### config.mk
export PLATFORM = ihp-sg13g2
export DESIGN_NAME = serial_subtractor_ctrl
export DESIGN_NICKNAME = d
export VERILOG_FILES = /design/src/rtl/serial_subtractor_ctrl.sv
export SDC_FILE = /design/constraint.sdc
export NUM_CORES = 1
export LEC_CHECK = 0
export BUFFER_PORTS_ARGS = -buffer_cell sg13g2_buf_2
export CELL_PAD_IN_SITES_DETAIL_PLACEMENT = 0
export CELL_PAD_IN_SITES_GLOBAL_PLACEMENT = 2
export CORE_MARGIN = 18
export CORE_UTILIZATION = 42
export CTS_BUF_LIST = sg13g2_buf_8
export DETAILED_ROUTE_END_ITERATION = 8
export PLACE_DENSITY_LB_ADDON = 0.12
export RECOVER_POWER = 100
export SYNTH_ARGS = -nofsm -noshare
export SYNTH_HDL_FRONTEND = slang
export SYNTH_SLANG_ARGS = --single-unit
### constraint.sdc
create_clock -name clk -period 2.4 [get_ports clk]
set_input_delay 0.36 -clock clk [delete_from_list [all_inputs] [get_ports clk]]
set_output_delay 0.36 -clock clk [all_outputs]
set_load 0.01 [all_outputs]
### src/rtl/serial_subtractor_ctrl.sv
// Bit-serial WIDTH-bit subtractor sequencer (diff = a_in - b_in).
// Optional zero flag output enabled by defining SERSUB_ZERO_FLAG_EN.
module serial_subtractor_ctrl #(
  parameter int WIDTH = 8,
  parameter int CNT_W = $clog2(WIDTH + 1)
) (
  input  logic             clk,
  input  logic             rst_n,
  input  logic             start,
  input  logic [WIDTH-1:0] a_in,
  input  logic [WIDTH-1:0] b_in,
  output logic             busy,
  output logic             done,
  output logic [WIDTH-1:0] diff,
  output logic             borrow_out
`ifdef SERSUB_ZERO_FLAG_EN
  ,
  output logic             zero
`endif
);

  typedef enum logic [1:0] {
    IDLE  = 2'd0,
    SHIFT = 2'd1,
    DONE  = 2'd2
  } state_e;

  localparam logic [CNT_W-1:0] LAST = CNT_W'(WIDTH - 1);

  state_e           state_q, state_d;
  logic [WIDTH-1:0] a_q, a_d;
  logic [WIDTH-1:0] b_q, b_d;
  logic [WIDTH-1:0] res_q, res_d;
  logic [WIDTH-1:0] diff_q, diff_d;
  logic [CNT_W-1:0] cnt_q, cnt_d;
  logic             bfl_q, bfl_d;
  logic             bout_q, bout_d;
`ifdef SERSUB_ZERO_FLAG_EN
  logic             or_q, or_d;
  logic             zero_q, zero_d;
`endif

  logic a0, b0;
  logic hs1_d, hs1_b;
  logic hs2_d, hs2_b;
  logic bo;

  // One bit slice: two half-subtractors chained through the borrow flop.
  always_comb begin
    a0    = a_q[0];
    b0    = b_q[0];
    hs1_d = a0 ^ b0;
    hs1_b = ~a0 & b0;
    hs2_d = hs1_d ^ bfl_q;
    hs2_b = ~hs1_d & bfl_q;
    bo    = hs1_b | hs2_b;
  end

  // Next-state, datapath and result capture.
  always_comb begin
    state_d = state_q;
    a_d     = a_q;
    b_d     = b_q;
    res_d   = res_q;
    diff_d  = diff_q;
    cnt_d   = cnt_q;
    bfl_d   = bfl_q;
    bout_d  = bout_q;
`ifdef SERSUB_ZERO_FLAG_EN
    or_d    = or_q;
    zero_d  = zero_q;
`endif
    unique case (state_q)
      IDLE: begin
        if (start) begin
          state_d = SHIFT;
          a_d     = a_in;
          b_d     = b_in;
          res_d   = '0;
          cnt_d   = '0;
          bfl_d   = 1'b0;
`ifdef SERSUB_ZERO_FLAG_EN
          or_d    = 1'b0;
`endif
        end
      end
      SHIFT: begin
        a_d   = a_q >> 1;
        b_d   = b_q >> 1;
        res_d = {hs2_d, res_q[WIDTH-1:1]};
        bfl_d = bo;
        cnt_d = cnt_q + CNT_W'(1);
`ifdef SERSUB_ZERO_FLAG_EN
        or_d  = or_q | hs2_d;
`endif
        if (cnt_q == LAST) begin
          state_d = DONE;
          diff_d  = {hs2_d, res_q[WIDTH-1:1]};
          bout_d  = bo;
`ifdef SERSUB_ZERO_FLAG_EN
          zero_d  = ~(or_q | hs2_d);
`endif
        end
      end
      DONE: begin
        state_d = IDLE;
      end
      default: begin
        state_d = IDLE;
      end
    endcase
  end

  // State and datapath registers with synchronous active-low reset.
  always_ff @(posedge clk) begin
    if (!rst_n) begin
      state_q <= IDLE;
      a_q     <= '0;
      b_q     <= '0;
      res_q   <= '0;
      diff_q  <= '0;
      cnt_q   <= '0;
      bfl_q   <= 1'b0;
      bout_q  <= 1'b0;
`ifdef SERSUB_ZERO_FLAG_EN
      or_q    <= 1'b0;
      zero_q  <= 1'b0;
`endif
    end else begin
      state_q <= state_d;
      a_q     <= a_d;
      b_q     <= b_d;
      res_q   <= res_d;
      diff_q  <= diff_d;
      cnt_q   <= cnt_d;
      bfl_q   <= bfl_d;
      bout_q  <= bout_d;
`ifdef SERSUB_ZERO_FLAG_EN
      or_q    <= or_d;
      zero_q  <= zero_d;
`endif
    end
  end

  assign busy       = (state_q != IDLE);
  assign done       = (state_q == DONE);
  assign diff       = diff_q;
  assign borrow_out = bout_q;
`ifdef SERSUB_ZERO_FLAG_EN
  assign zero       = zero_q;
`endif

endmodule

==> run metrics, run 1 <==
Mapped Cells=217; Starting Density=43.1%; synth top area cells=dfrbpq_1 53%, o21ai_1 6.6%, nor2_1 5.8%; synth cell count leaders=39 x dfrbpq_1, 29 x nor2_1, 26 x o21ai_1; post-synthesis xor/xnor area fraction=1.21%; Critical Path End=diff[6]; Min Hold Slack=slightly above 0.3 ns; All-Layer GR Usage=between 5 and 6%; power density cells=343 nW/µm²; Netlist cell types=29; Fin Setup TNS=0 ns; Post-Layout Cell Count=300; crit path DAT=1.46 ns; die width=129 µm; Core ar.=8360 µm²; final slew viol count=0; count leader, synth=dfrbpq_1; Max FO, Critical Path=8; P_int=0.00123 W; Crit. End Element=flip-flop; setup slack, reg-to-reg=~0.99 ns; combinational family with the most area after synthesis=simple AND/OR/NAND/NOR gates; CTS tree=built; via count=around 1.5k; CP Depth=5; multiplexer share of the synthesized area=0.504%; Post-CTS Hold Fix Bufs=0; Nets=between 300 and 400; post-synth top area share=between 50% and 60%; Antenna Violating Nets Remaining=0; Simple-Gate Fraction of Synth Area=21.5%; row count=24; DRT iter0 DRCs=66; largest net degree at the start of global routing=9; placed cells=290; layout overhead on the synthesized area=19.4%; status=complete, no violations; DIE AREA=16500 µm²; max frequency=708 MHz; Worst Skew=between 0.0015 and 0.002 ns; first-pass GRT wire length=9.75 mm; share of cells above drive strength 1=13.0%; max-fanout violation count=0; FF-to-FF path depth=5; clock transition at the registers of the reported paths=around 0.03 ns; top cell family by delay on the critical path=simple AND/OR/NAND/NOR gates; synth warn=1; reg2reg start=state_q[1]; WP buf/inv=1; final WL=6.00 mm; CP max stage delay=0.42 ns; hpwl dp=4.56 mm; Sw Ratio=16.3%; main flop type after synthesis=dfrbpq_1; Avg Vias per Cell=5.14; CTS H-Tree Depth=3; GRT Residual Overflow=0; CP max stage cell=nor3_1; number of setup violations in the final report=0; Final Cycle Share=58.9%; cts repair resizes=0; post-synthesis compound-gate area fraction=18.5%; switching power=0.000241 W; cells along the critical path=nand2b_1 > nor3_1 > buf_1 > nand2b_1 > a21oi_2; IO Port Bufs=29; RSZ-0062 raised after global routing=no; kind of critical path=reg2reg; Comb pwr share=7.0%; CTS Root Cell=buf_8; Setup crit start=state_q[1]; clk buf depth=2; post-synthesis register bit count=39; routability cong.=between 0.4 and 0.5; Routed wire per std cell=20.0 µm; max-cap violations=0; final hold violations=0; sequential share of power=a little over three fifths; ANT cells=0; Max-slew headroom=82.2%; clk sinks=39; pre-CTS WS=roughly 1.1 ns; Clock power frac=a little under a third; initial antenna violation count=0; fillcell total=507; CP Launch Type=flip-flop; IO Pins=30; Yosys top cell by area=dfrbpq_1; tapcell count=0; vias in the first global route=1644; Die Span Y=roughly 130 µm; Seq/Total Area, Yosys=~53%; reg2reg end=diff[6]; cts bufs inserted=9; CP required=2.45 ns; Post-Syn Area=about 3600 µm²; hold crit path type=reg2reg; setup bufs post-CTS=0; detailed-route DRC error count=0; Leak Pwr=268 nW; final worst slack=0.987 ns; min Tclk post-route=1.41 ns; CP most frequent cell=nand2b_1; First-pass DRT Iterations=4; Worst-Margin Slew=0.447 ns; peak supply drop=1950 µV; Syn Area/Cell=16.6 µm²; worst skew pair latency=0.17 ns
==> sequential cells by signal, indices dropped and copies added, names as in the netlist <==
signal and flops:
res_q 7, b_q 8, state_q 2, bfl_q 1
borrow_out 1, a_q 8, cnt_q 4, diff 8
==> worst min-delay path by stage <==
| stage | startpoint | end | slack (ns) | depth (start not counted) |
|---|---|---|---|---|
| 2_1_floorplan | res_q[1] | diff[0] | 0.28 | 2 |
| 3_3_place_gp | res_q[1] | diff[0] | 0.29 | 2 |
| 3_5_place_dp | res_q[1] | diff[0] | 0.29 | 2 |
| 4_1_cts | res_q[1] | diff[0] | 0.30 | 2 |
| 5_1_grt | res_q[1] | diff[0] | 0.32 | 2 |
| 6_report | diff[2] | diff[2] | 0.30 | 2 |
==> power by group through the flow <==
| stage | logic [W] | registers, W | clock network [W] |
|---|---|---|---|
| 2_1_floorplan | 0.0000787 | 0.000930 | 0 |
| 3_3_place_gp | 0.000105 | 0.000935 | 0 |
| 3_5_place_dp | 0.000105 | 0.000935 | 0 |
| 4_1_cts | 0.000105 | 0.000928 | 0.000457 |
| 5_1_grt | 0.000118 | 0.000929 | 0.000485 |
| 6_report | 0.000104 | 0.000927 | 0.000445 |
==> worst min-delay path, stage by stage, from the launching register on <==
cell,delay (ns)
dfrbpq_1,0.17
nand2b_1,0.04
a21oi_1,0.05
==> cells in the final DEF (no fill, tap or decap), drive strengths merged, types with 3 or more instances in the layout <==
cell     n
buf     58
dfrbpq  39
tiehi   39
nor2    30
o21ai   26
nand2b  23
a21oi   22
a22oi   13
nand2   12
or2     11
inv      8
nor3     4
nor2b    3
==> cell type report <==
class / count / area (µm²) / area share [%]
sequential: 39 / 1910 / 44.4
multi-input combinational: 156 / 1460 / 34.1
timing repair buffer: 49 / 385 / 8.95
tie: 39 / 283 / 6.58
clock buffer: 9 / 212 / 4.94
inverter: 7 / 39.9 / 0.928
clock inverter: 1 / 5.44 / 0.127
==> stage by stage <==
stage,utilization [%],total power (W),cell area (µm²)
after floorplan,-,0.00101,3880
after global placement,49.6,0.00104,4150
after detailed placement,49.6,0.00104,4150
after CTS,52.2,0.00149,4360
after global routing,51.4,0.00153,4300
final,51.4,0.00148,4300
==> layer usage <==
metal | wire length, µm | vias up | global-route usage (%)
Metal5 | 0 | - | 0
Metal2 | 3310 | 648 | 13.5
Metal4 | 18 | 0 | 0
Metal1 | - | 891 | -
Metal3 | 2670 | 2 | 8.70
==> cells by family after synthesis <==
| family | after synthesis |
|---|---|
| AND/OR/NAND/NOR | 88 |
| buffers and inverters | 21 |
| AO/OA/AOI/OAI | 64 |
| flip-flops | 39 |
| XOR/XNOR | 3 |
| multiplexers | 1 |
| other | 1 |
No activity file was read; power rests on OpenSTA's default activity.
==> run 2: changes to the inputs <==
--- a/config.mk
+++ b/config.mk
@@ -9,7 +9,7 @@
 export CELL_PAD_IN_SITES_DETAIL_PLACEMENT = 0
 export CELL_PAD_IN_SITES_GLOBAL_PLACEMENT = 2
 export CORE_MARGIN = 18
-export CORE_UTILIZATION = 42
+export CORE_UTILIZATION = 35
 export CTS_BUF_LIST = sg13g2_buf_8
 export DETAILED_ROUTE_END_ITERATION = 8
 export PLACE_DENSITY_LB_ADDON = 0.12
==> constraint.sdc (replaced) <==
create_clock -name clk -period 1.16 [get_ports clk]
set_input_delay 0.174 -clock clk [delete_from_list [all_inputs] [get_ports clk]]
set_output_delay 0.174 -clock clk [all_outputs]
set_load 0.01 [all_outputs]
==> run 2 against run 1 <==
  * Combinational power increased by 120%
  * Register-to-register slack got worse by 0.88 ns
  * Hold slack got worse by 0.074 ns
  * Utilization decreased by 6.7 points
  * Wire length increased by 5.5%
  * Final cell count increased by 3.0%
  * Non-clock buffer count increased by 9
  * Total power increased by 110%
  * Cell area increased by 3.0%
  * Clock power increased by 110%
  * Sequential share of layout area decreased by 1.3 points
  * Largest cell class unchanged
  * Largest power group unchanged
==> run metrics, run 2 (synthesized netlist as in run 1, its figures left out) <==
final core utilization=44.7% (-6.7 points); initial antenna violation count=0 (unchanged); peak supply drop=5820 µV (+200%); clock transition at the registers of the reported paths=0.03 ns (about the same); IO Pins=30 (unchanged); Min Hold Slack=0.228 ns (-0.0740 ns); Routed wire per std cell=20.5 µm (+2.5%); max-cap violations=0 (unchanged); register area=1910 µm² (unchanged); tapcell count=0 (unchanged); crit path DAT=1.09 ns (-0.37 ns); WL Metal2=3.64 mm (+9.7%); Core ar.=9910 µm² (+18%); status=complete, no violations; reg2reg end=diff[7]; Worst Skew=0.00389 ns (+0.00203 ns); power density cells=693 nW/µm² (+100%); Avg Vias per Cell=5.05 (-1.8%); CTS H-Tree Depth=3 (unchanged); layout overhead on the synthesized area=23.0%; row count=26 (+8.3%); IO Port Bufs=29 (unchanged); Max FO, Critical Path=8 (unchanged); worst skew pair latency=0.17 ns (about the same); Fin Setup TNS=0 ns (unchanged); hpwl dp=4.82 mm (+5.7%); ANT cells=0 (unchanged); cells along the critical path=nand3_1 > nor3_2 > buf_2 > buf_2 > nand2b_1 > a21oi_2; GRT Residual Overflow=0 (unchanged); final hold violations=0 (unchanged); kind of critical path=reg2reg; via count=1559 (+1.2%); Die Span Y=137 µm (+6.9%); vias in the first global route=1754 (+6.7%); Setup crit start=cnt_q[2]; hold crit path type=in2reg; fillcell total=622 (+23%); Worst-Margin Slew=0.224 ns (-0.223 ns); share of cells above drive strength 1=18.8% (+5.8 points); clk buf depth=2 (unchanged); CP required=1.20 ns (-1.25 ns); Starting Density=36.4% (-6.7 points); top cell family by delay on the critical path=simple AND/OR/NAND/NOR gates; Final Cycle Share=90.5% (+32 points); reg2reg start=cnt_q[2]; Metal4 wire length=7 µm (-61%); first-pass GRT wire length=10.6 mm (+8.8%); clk sinks=39 (unchanged); min Tclk post-route=1.05 ns (-0.363 ns); CP max stage delay=0.20 ns (-0.22 ns); Multi-input gate area=1500 µm² (+2.7%); WP buf/inv=2 (+1); final WL=6.34 mm (+5.5%); CP Launch Type=flip-flop; DRT iter0 DRCs=60 (-9.1%); max frequency=952 MHz (+35%); CP most frequent cell=buf_2; Nets=329 (+2.8%); die width=137 µm (+6.9%); max-fanout violation count=0 (unchanged); final slew viol count=0 (unchanged); Min-Delay Startpoint=rst_n; DIE AREA=18900 µm² (+14%); detailed-route DRC error count=0 (unchanged); cts bufs inserted=9 (unchanged); routability cong.=0.450 (-3.6%); CTS Root Cell=buf_8; CP max stage cell=dfrbpq_1; routed wl Metal3=2.69 mm (+0.75%); hold path endpoint=b_q[7]; Crit. End Element=flip-flop; hold depth=2 (unchanged); number of setup violations in the final report=0 (unchanged); commonest cells after routing, fill and taps aside=39 x dfrbpq_1, 39 x tiehi, 31 x buf_1, 29 x nor2_1; Leak Pwr=358 nW (+33%); Antenna Violating Nets Remaining=0 (unchanged); CTS tree=built; All-Layer GR Usage=5.00% (-0.42 points); setup slack, reg-to-reg=0.11 ns (-0.88 ns); Max-slew headroom=91.1% (+8.9 points); FF-to-FF path depth=6 (+1); First-pass DRT Iterations=3 (-1); largest net degree at the start of global routing=9 (unchanged)
-- run 2: repair_timing --
item                                    CTS  global route
gates resized for setup                   0             2
endpoints found under the setup margin    0             7
setup buffers                             0             2
hold buffers                              0             0
-- run 2: cell type report --
cell class | count | share of cell area, %
clock buffer | 9 | 4.79
clock inverter | 1 | 0.123
inverter | 7 | 0.901
multi-input combinational | 156 | 33.9
sequential | 39 | 43.1
tie | 39 | 6.39
timing repair buffer | 58 | 10.7
-- run 2: layer usage --
layer   part of all wire, %  track usage (%)  vias to the layer above
Metal2                   57             12.4                      645
Metal5                    0                0                        -
Metal4                 0.11                0                        0
Metal3                   42             8.09                        2
Metal1                    -                -                      912
-- run 2: per-stage QoR --
stage | area [µm²] | cells | worst slack [ns] | total power, W
finish | 4430 | 309 | 0.110 | 0.00307
global route | 4430 | 309 | -0.00395 | 0.00319
CTS | 4430 | 307 | 0.0268 | 0.00310
detailed placement | 4210 | 297 | 0.0861 | 0.00216
global placement | 4210 | 297 | 0.105 | 0.00216
floorplan | 3880 | 255 | 0.254 | 0.00209
-- run 2: worst reg2reg max path, stage delays in order (launching register included) --
cell	delay [ns]
dfrbpq_1	0.20
nand3_1	0.18
nor3_2	0.13
buf_2	0.12
buf_2	0.14
nand2b_1	0.10
a21oi_2	0.05
-- run 2: how the worst max path moves through the flow --
stage / slack (ns) / cells after the start / end
finish: 0.11 / 6 / diff[7]
global route: -0.004 / 6 / diff[7]
global placement: 0.10 / 5 / a_q[5]
CTS: 0.03 / 4 / done
detailed placement: 0.09 / 5 / diff[2]
floorplan: 0.25 / 6 / diff[2]
-- run 2: report_power, final --
group / switching [W] / internal, W
clock: 0.000353 / 0.000571
combinational: 0.000130 / 0.0000979
sequential: 0.0000238 / 0.00189
total: 0.000507 / 0.00256
==> run 3: changes to the inputs <==
--- a/config.mk
+++ b/config.mk
@@ -5,11 +5,12 @@
 export SDC_FILE = /design/constraint.sdc
 export NUM_CORES = 1
 export LEC_CHECK = 0
+export ABC_AREA = 1
 export BUFFER_PORTS_ARGS = -buffer_cell sg13g2_buf_2
 export CELL_PAD_IN_SITES_DETAIL_PLACEMENT = 0
 export CELL_PAD_IN_SITES_GLOBAL_PLACEMENT = 2
 export CORE_MARGIN = 18
-export CORE_UTILIZATION = 35
+export CORE_UTILIZATION = 34
 export CTS_BUF_LIST = sg13g2_buf_8
 export DETAILED_ROUTE_END_ITERATION = 8
 export PLACE_DENSITY_LB_ADDON = 0.12
==> run 3 against run 2 <==
  * Via count is 7.1% lower
  * Largest cell class unchanged
  * Synthesized cell count decreased by 9.2%
  * Largest power group unchanged
  * Die area down 4.9%
  * Clock skew is 0.00074 ns lower
  * Critical endpoint is now diff[1]
==> run metrics, run 3 <==
final hold violations=0 (unchanged); synth cell count leaders=39 x dfrbpq_1, 32 x nand2_1, 26 x a21oi_1; post-synthesis compound-gate area fraction=17.3% (-1.2 points); hold crit path type=in2reg; Setup crit start=cnt_q[0]; Fin Setup TNS=0 ns (unchanged); detailed-route DRC error count=0 (unchanged); worst skew pair latency=0.17 ns (about the same); pre-CTS WS=0.209 ns (+0.123 ns); multiplexer share of the synthesized area=0% (-0.50 points); min Tclk post-route=0.985 ns (-0.0651 ns); Max-slew headroom=92.1% (+1.1 points); largest net degree at the start of global routing=9 (unchanged); Metal3 usage=8.03% (-0.060 points); CP max stage delay=0.19 ns (about the same); FF-to-FF path depth=7 (+1); Mapped Cells=197 (-9.2%); CP most frequent cell=nand2_1; crit path DAT=1.03 ns (-0.06 ns); post-synthesis xor/xnor area fraction=0% (-1.2 points); GRT Residual Overflow=0 (unchanged); Die Span Y=134 µm (-2.5%); final worst slack=0.175 ns (+0.0651 ns); Critical Path End=diff[1]; vias in the first global route=1470 (-16%); DIE AREA=18000 µm² (-4.9%); Routed wire per std cell=20.4 µm (-0.41%); placed cells=272 (-8.4%); Final Cycle Share=84.9% (-5.6 points); synth top area cells=dfrbpq_1 58%, a21oi_1 7.2%, nand2_1 7.1%; routability cong.=0.462 (+2.7%); Worst-Margin Slew=0.197 ns (-0.0269 ns); ANT cells=0 (unchanged); Max FO, Critical Path=6 (-2); Core ar.=9210 µm² (-7.1%); die width=134 µm (-2.5%); cells along the critical path=nand2_2 > nor2b_1 > nand2_1 > nor2_2 > buf_2 > nand2_1 > a21oi_1; IO Pins=30 (unchanged); clock transition at the registers of the reported paths=0.03 ns (about the same); final slew viol count=0 (unchanged); Post-CTS Hold Fix Bufs=0 (unchanged); GRT busiest layer=Metal2; post-synth top area share=58.4% (+5.4 points); RSZ-0062 raised after global routing=no; Yosys top cell by area=dfrbpq_1; DRT iter0 DRCs=37 (-38%); power density cells=744 nW/µm² (+7.3%); Worst Skew=0.00315 ns (-0.000737 ns); combinational family with the most area after synthesis=simple AND/OR/NAND/NOR gates; Syn Area/Cell=16.6 µm² (about the same); hpwl dp=4.45 mm (-7.7%); First-pass DRT Iterations=4 (+1); first-pass GRT wire length=9.08 mm (-14%); max-cap violations=0 (unchanged); tapcell count=0 (unchanged); clk buf depth=2 (unchanged); synth warn=1 (unchanged); CP max stage cell=dfrbpq_1; Post-Layout Cell Count=282 (-8.7%); Antenna Violating Nets Remaining=0 (unchanged); via count=1448 (-7.1%); Crit. End Element=flip-flop; setup bufs post-CTS=0 (unchanged); CP required=1.20 ns (about the same); Nets=302 (-8.2%); Starting Density=35.5% (-0.85 points); cts bufs inserted=9 (unchanged); Metal2 GRT Util=11.5% (-0.92 points); Simple-Gate Fraction of Synth Area=18.4% (-3.1 points); number of setup violations in the final report=0 (unchanged); CTS Root Cell=buf_8; status=complete, no violations; All-Layer GR Usage=4.79% (-0.21 points); kind of critical path=reg2reg; reg2reg end=diff[1]; post-synthesis register bit count=39 (unchanged); max frequency=1020 MHz (+6.6%); clk sinks=39 (unchanged); CTS tree=built; share of cells above drive strength 1=12.1% (-6.7 points); count leader, synth=dfrbpq_1; row count=25 (-3.8%); Leak Pwr=334 nW (-6.7%); CP Launch Type=flip-flop; peak supply drop=5190 µV (-11%); IO Port Bufs=29 (unchanged); max-fanout violation count=0 (unchanged); Netlist cell types=21 (-28%); layout overhead on the synthesized area=23.5%; commonest cells after routing, fill and taps aside=39 x dfrbpq_1, 39 x tiehi, 32 x nand2_1, 28 x buf_1, 26 x a21oi_1; reg2reg start=cnt_q[0]; initial antenna violation count=0 (unchanged); CTS H-Tree Depth=3 (unchanged); cts repair resizes=0 (unchanged); Post-Syn Area=3270 µm² (-9.2%); Avg Vias per Cell=5.13 (+1.8%); final WL=5.76 mm (-9.1%); grt Metal4 use=0% (unchanged); Seq/Total Area, Yosys=58.4% (+5.4 points); main flop type after synthesis=dfrbpq_1; setup slack, reg-to-reg=0.17 ns (+0.07 ns)
==> run 3: stage by stage <==
step / instance area, µm² / utilization (%) / hold WS [ns] / power (W)
2_1_floorplan: 3550 / - / 0.261 / 0.00203
3_3_place_gp: 3860 / 42.0 / 0.281 / 0.00210
3_5_place_dp: 3860 / 42.0 / 0.284 / 0.00210
4_1_cts: 4080 / 44.3 / 0.178 / 0.00303
5_1_grt: 4040 / 43.8 / 0.183 / 0.00311
6_report: 4040 / 43.8 / 0.182 / 0.00300
==> run 3: logic make-up after synthesis <==
group           Yosys count
simple gates             75
compound gates           60
flops                    39
buf+inv                  22
other cells               1
==> run 3: worst min path at each step <==
stage	from	end	slack, ns	cells past startpoint
2_1_floorplan	rst_n	b_q[2]	0.26	2
3_3_place_gp	cnt_q[3]	cnt_q[3]	0.28	2
3_5_place_dp	cnt_q[3]	cnt_q[3]	0.28	2
4_1_cts	a_in[5]	a_q[5]	0.18	3
5_1_grt	a_in[5]	a_q[5]	0.18	3
6_report	b_in[0]	b_q[0]	0.18	3
==> run 3: where the power goes <==
part	internal (W)	total [W]	switching (W)
registers	0.00188	0.00190	0.0000193
logic	0.0000686	0.000175	0.000107
clock network	0.000571	0.000925	0.000354
total	0.00252	0.00300	0.000480
==> run 3: metal layers <==
metal	up-vias	share of wire, %	wire, µm
Metal4	4	0.87	50
Metal3	20	47	2720
Metal2	597	52	2970
Metal1	827	-	-
Metal5	-	0.35	20
==> run 3: critical path, delay by kind of cell, from the launching register on <==
kind	cells	cell delay, ns
AOI/OAI and AO/OA	1	0.06
and+or+nand+nor	5	0.47
buffers and inverters	1	0.13
DFF	1	0.19
==> run 3: cell type report <==
type | count | area [µm²]
Fill cell | 590 | 5170
Tie cell | 39 | 283
Sequential cell | 39 | 1910
Clock buffer | 9 | 212
Inverter | 11 | 61.7
Timing Repair Buffer | 48 | 399
Multi-Input combinational cell | 135 | 1160
Clock inverter | 1 | 5.44
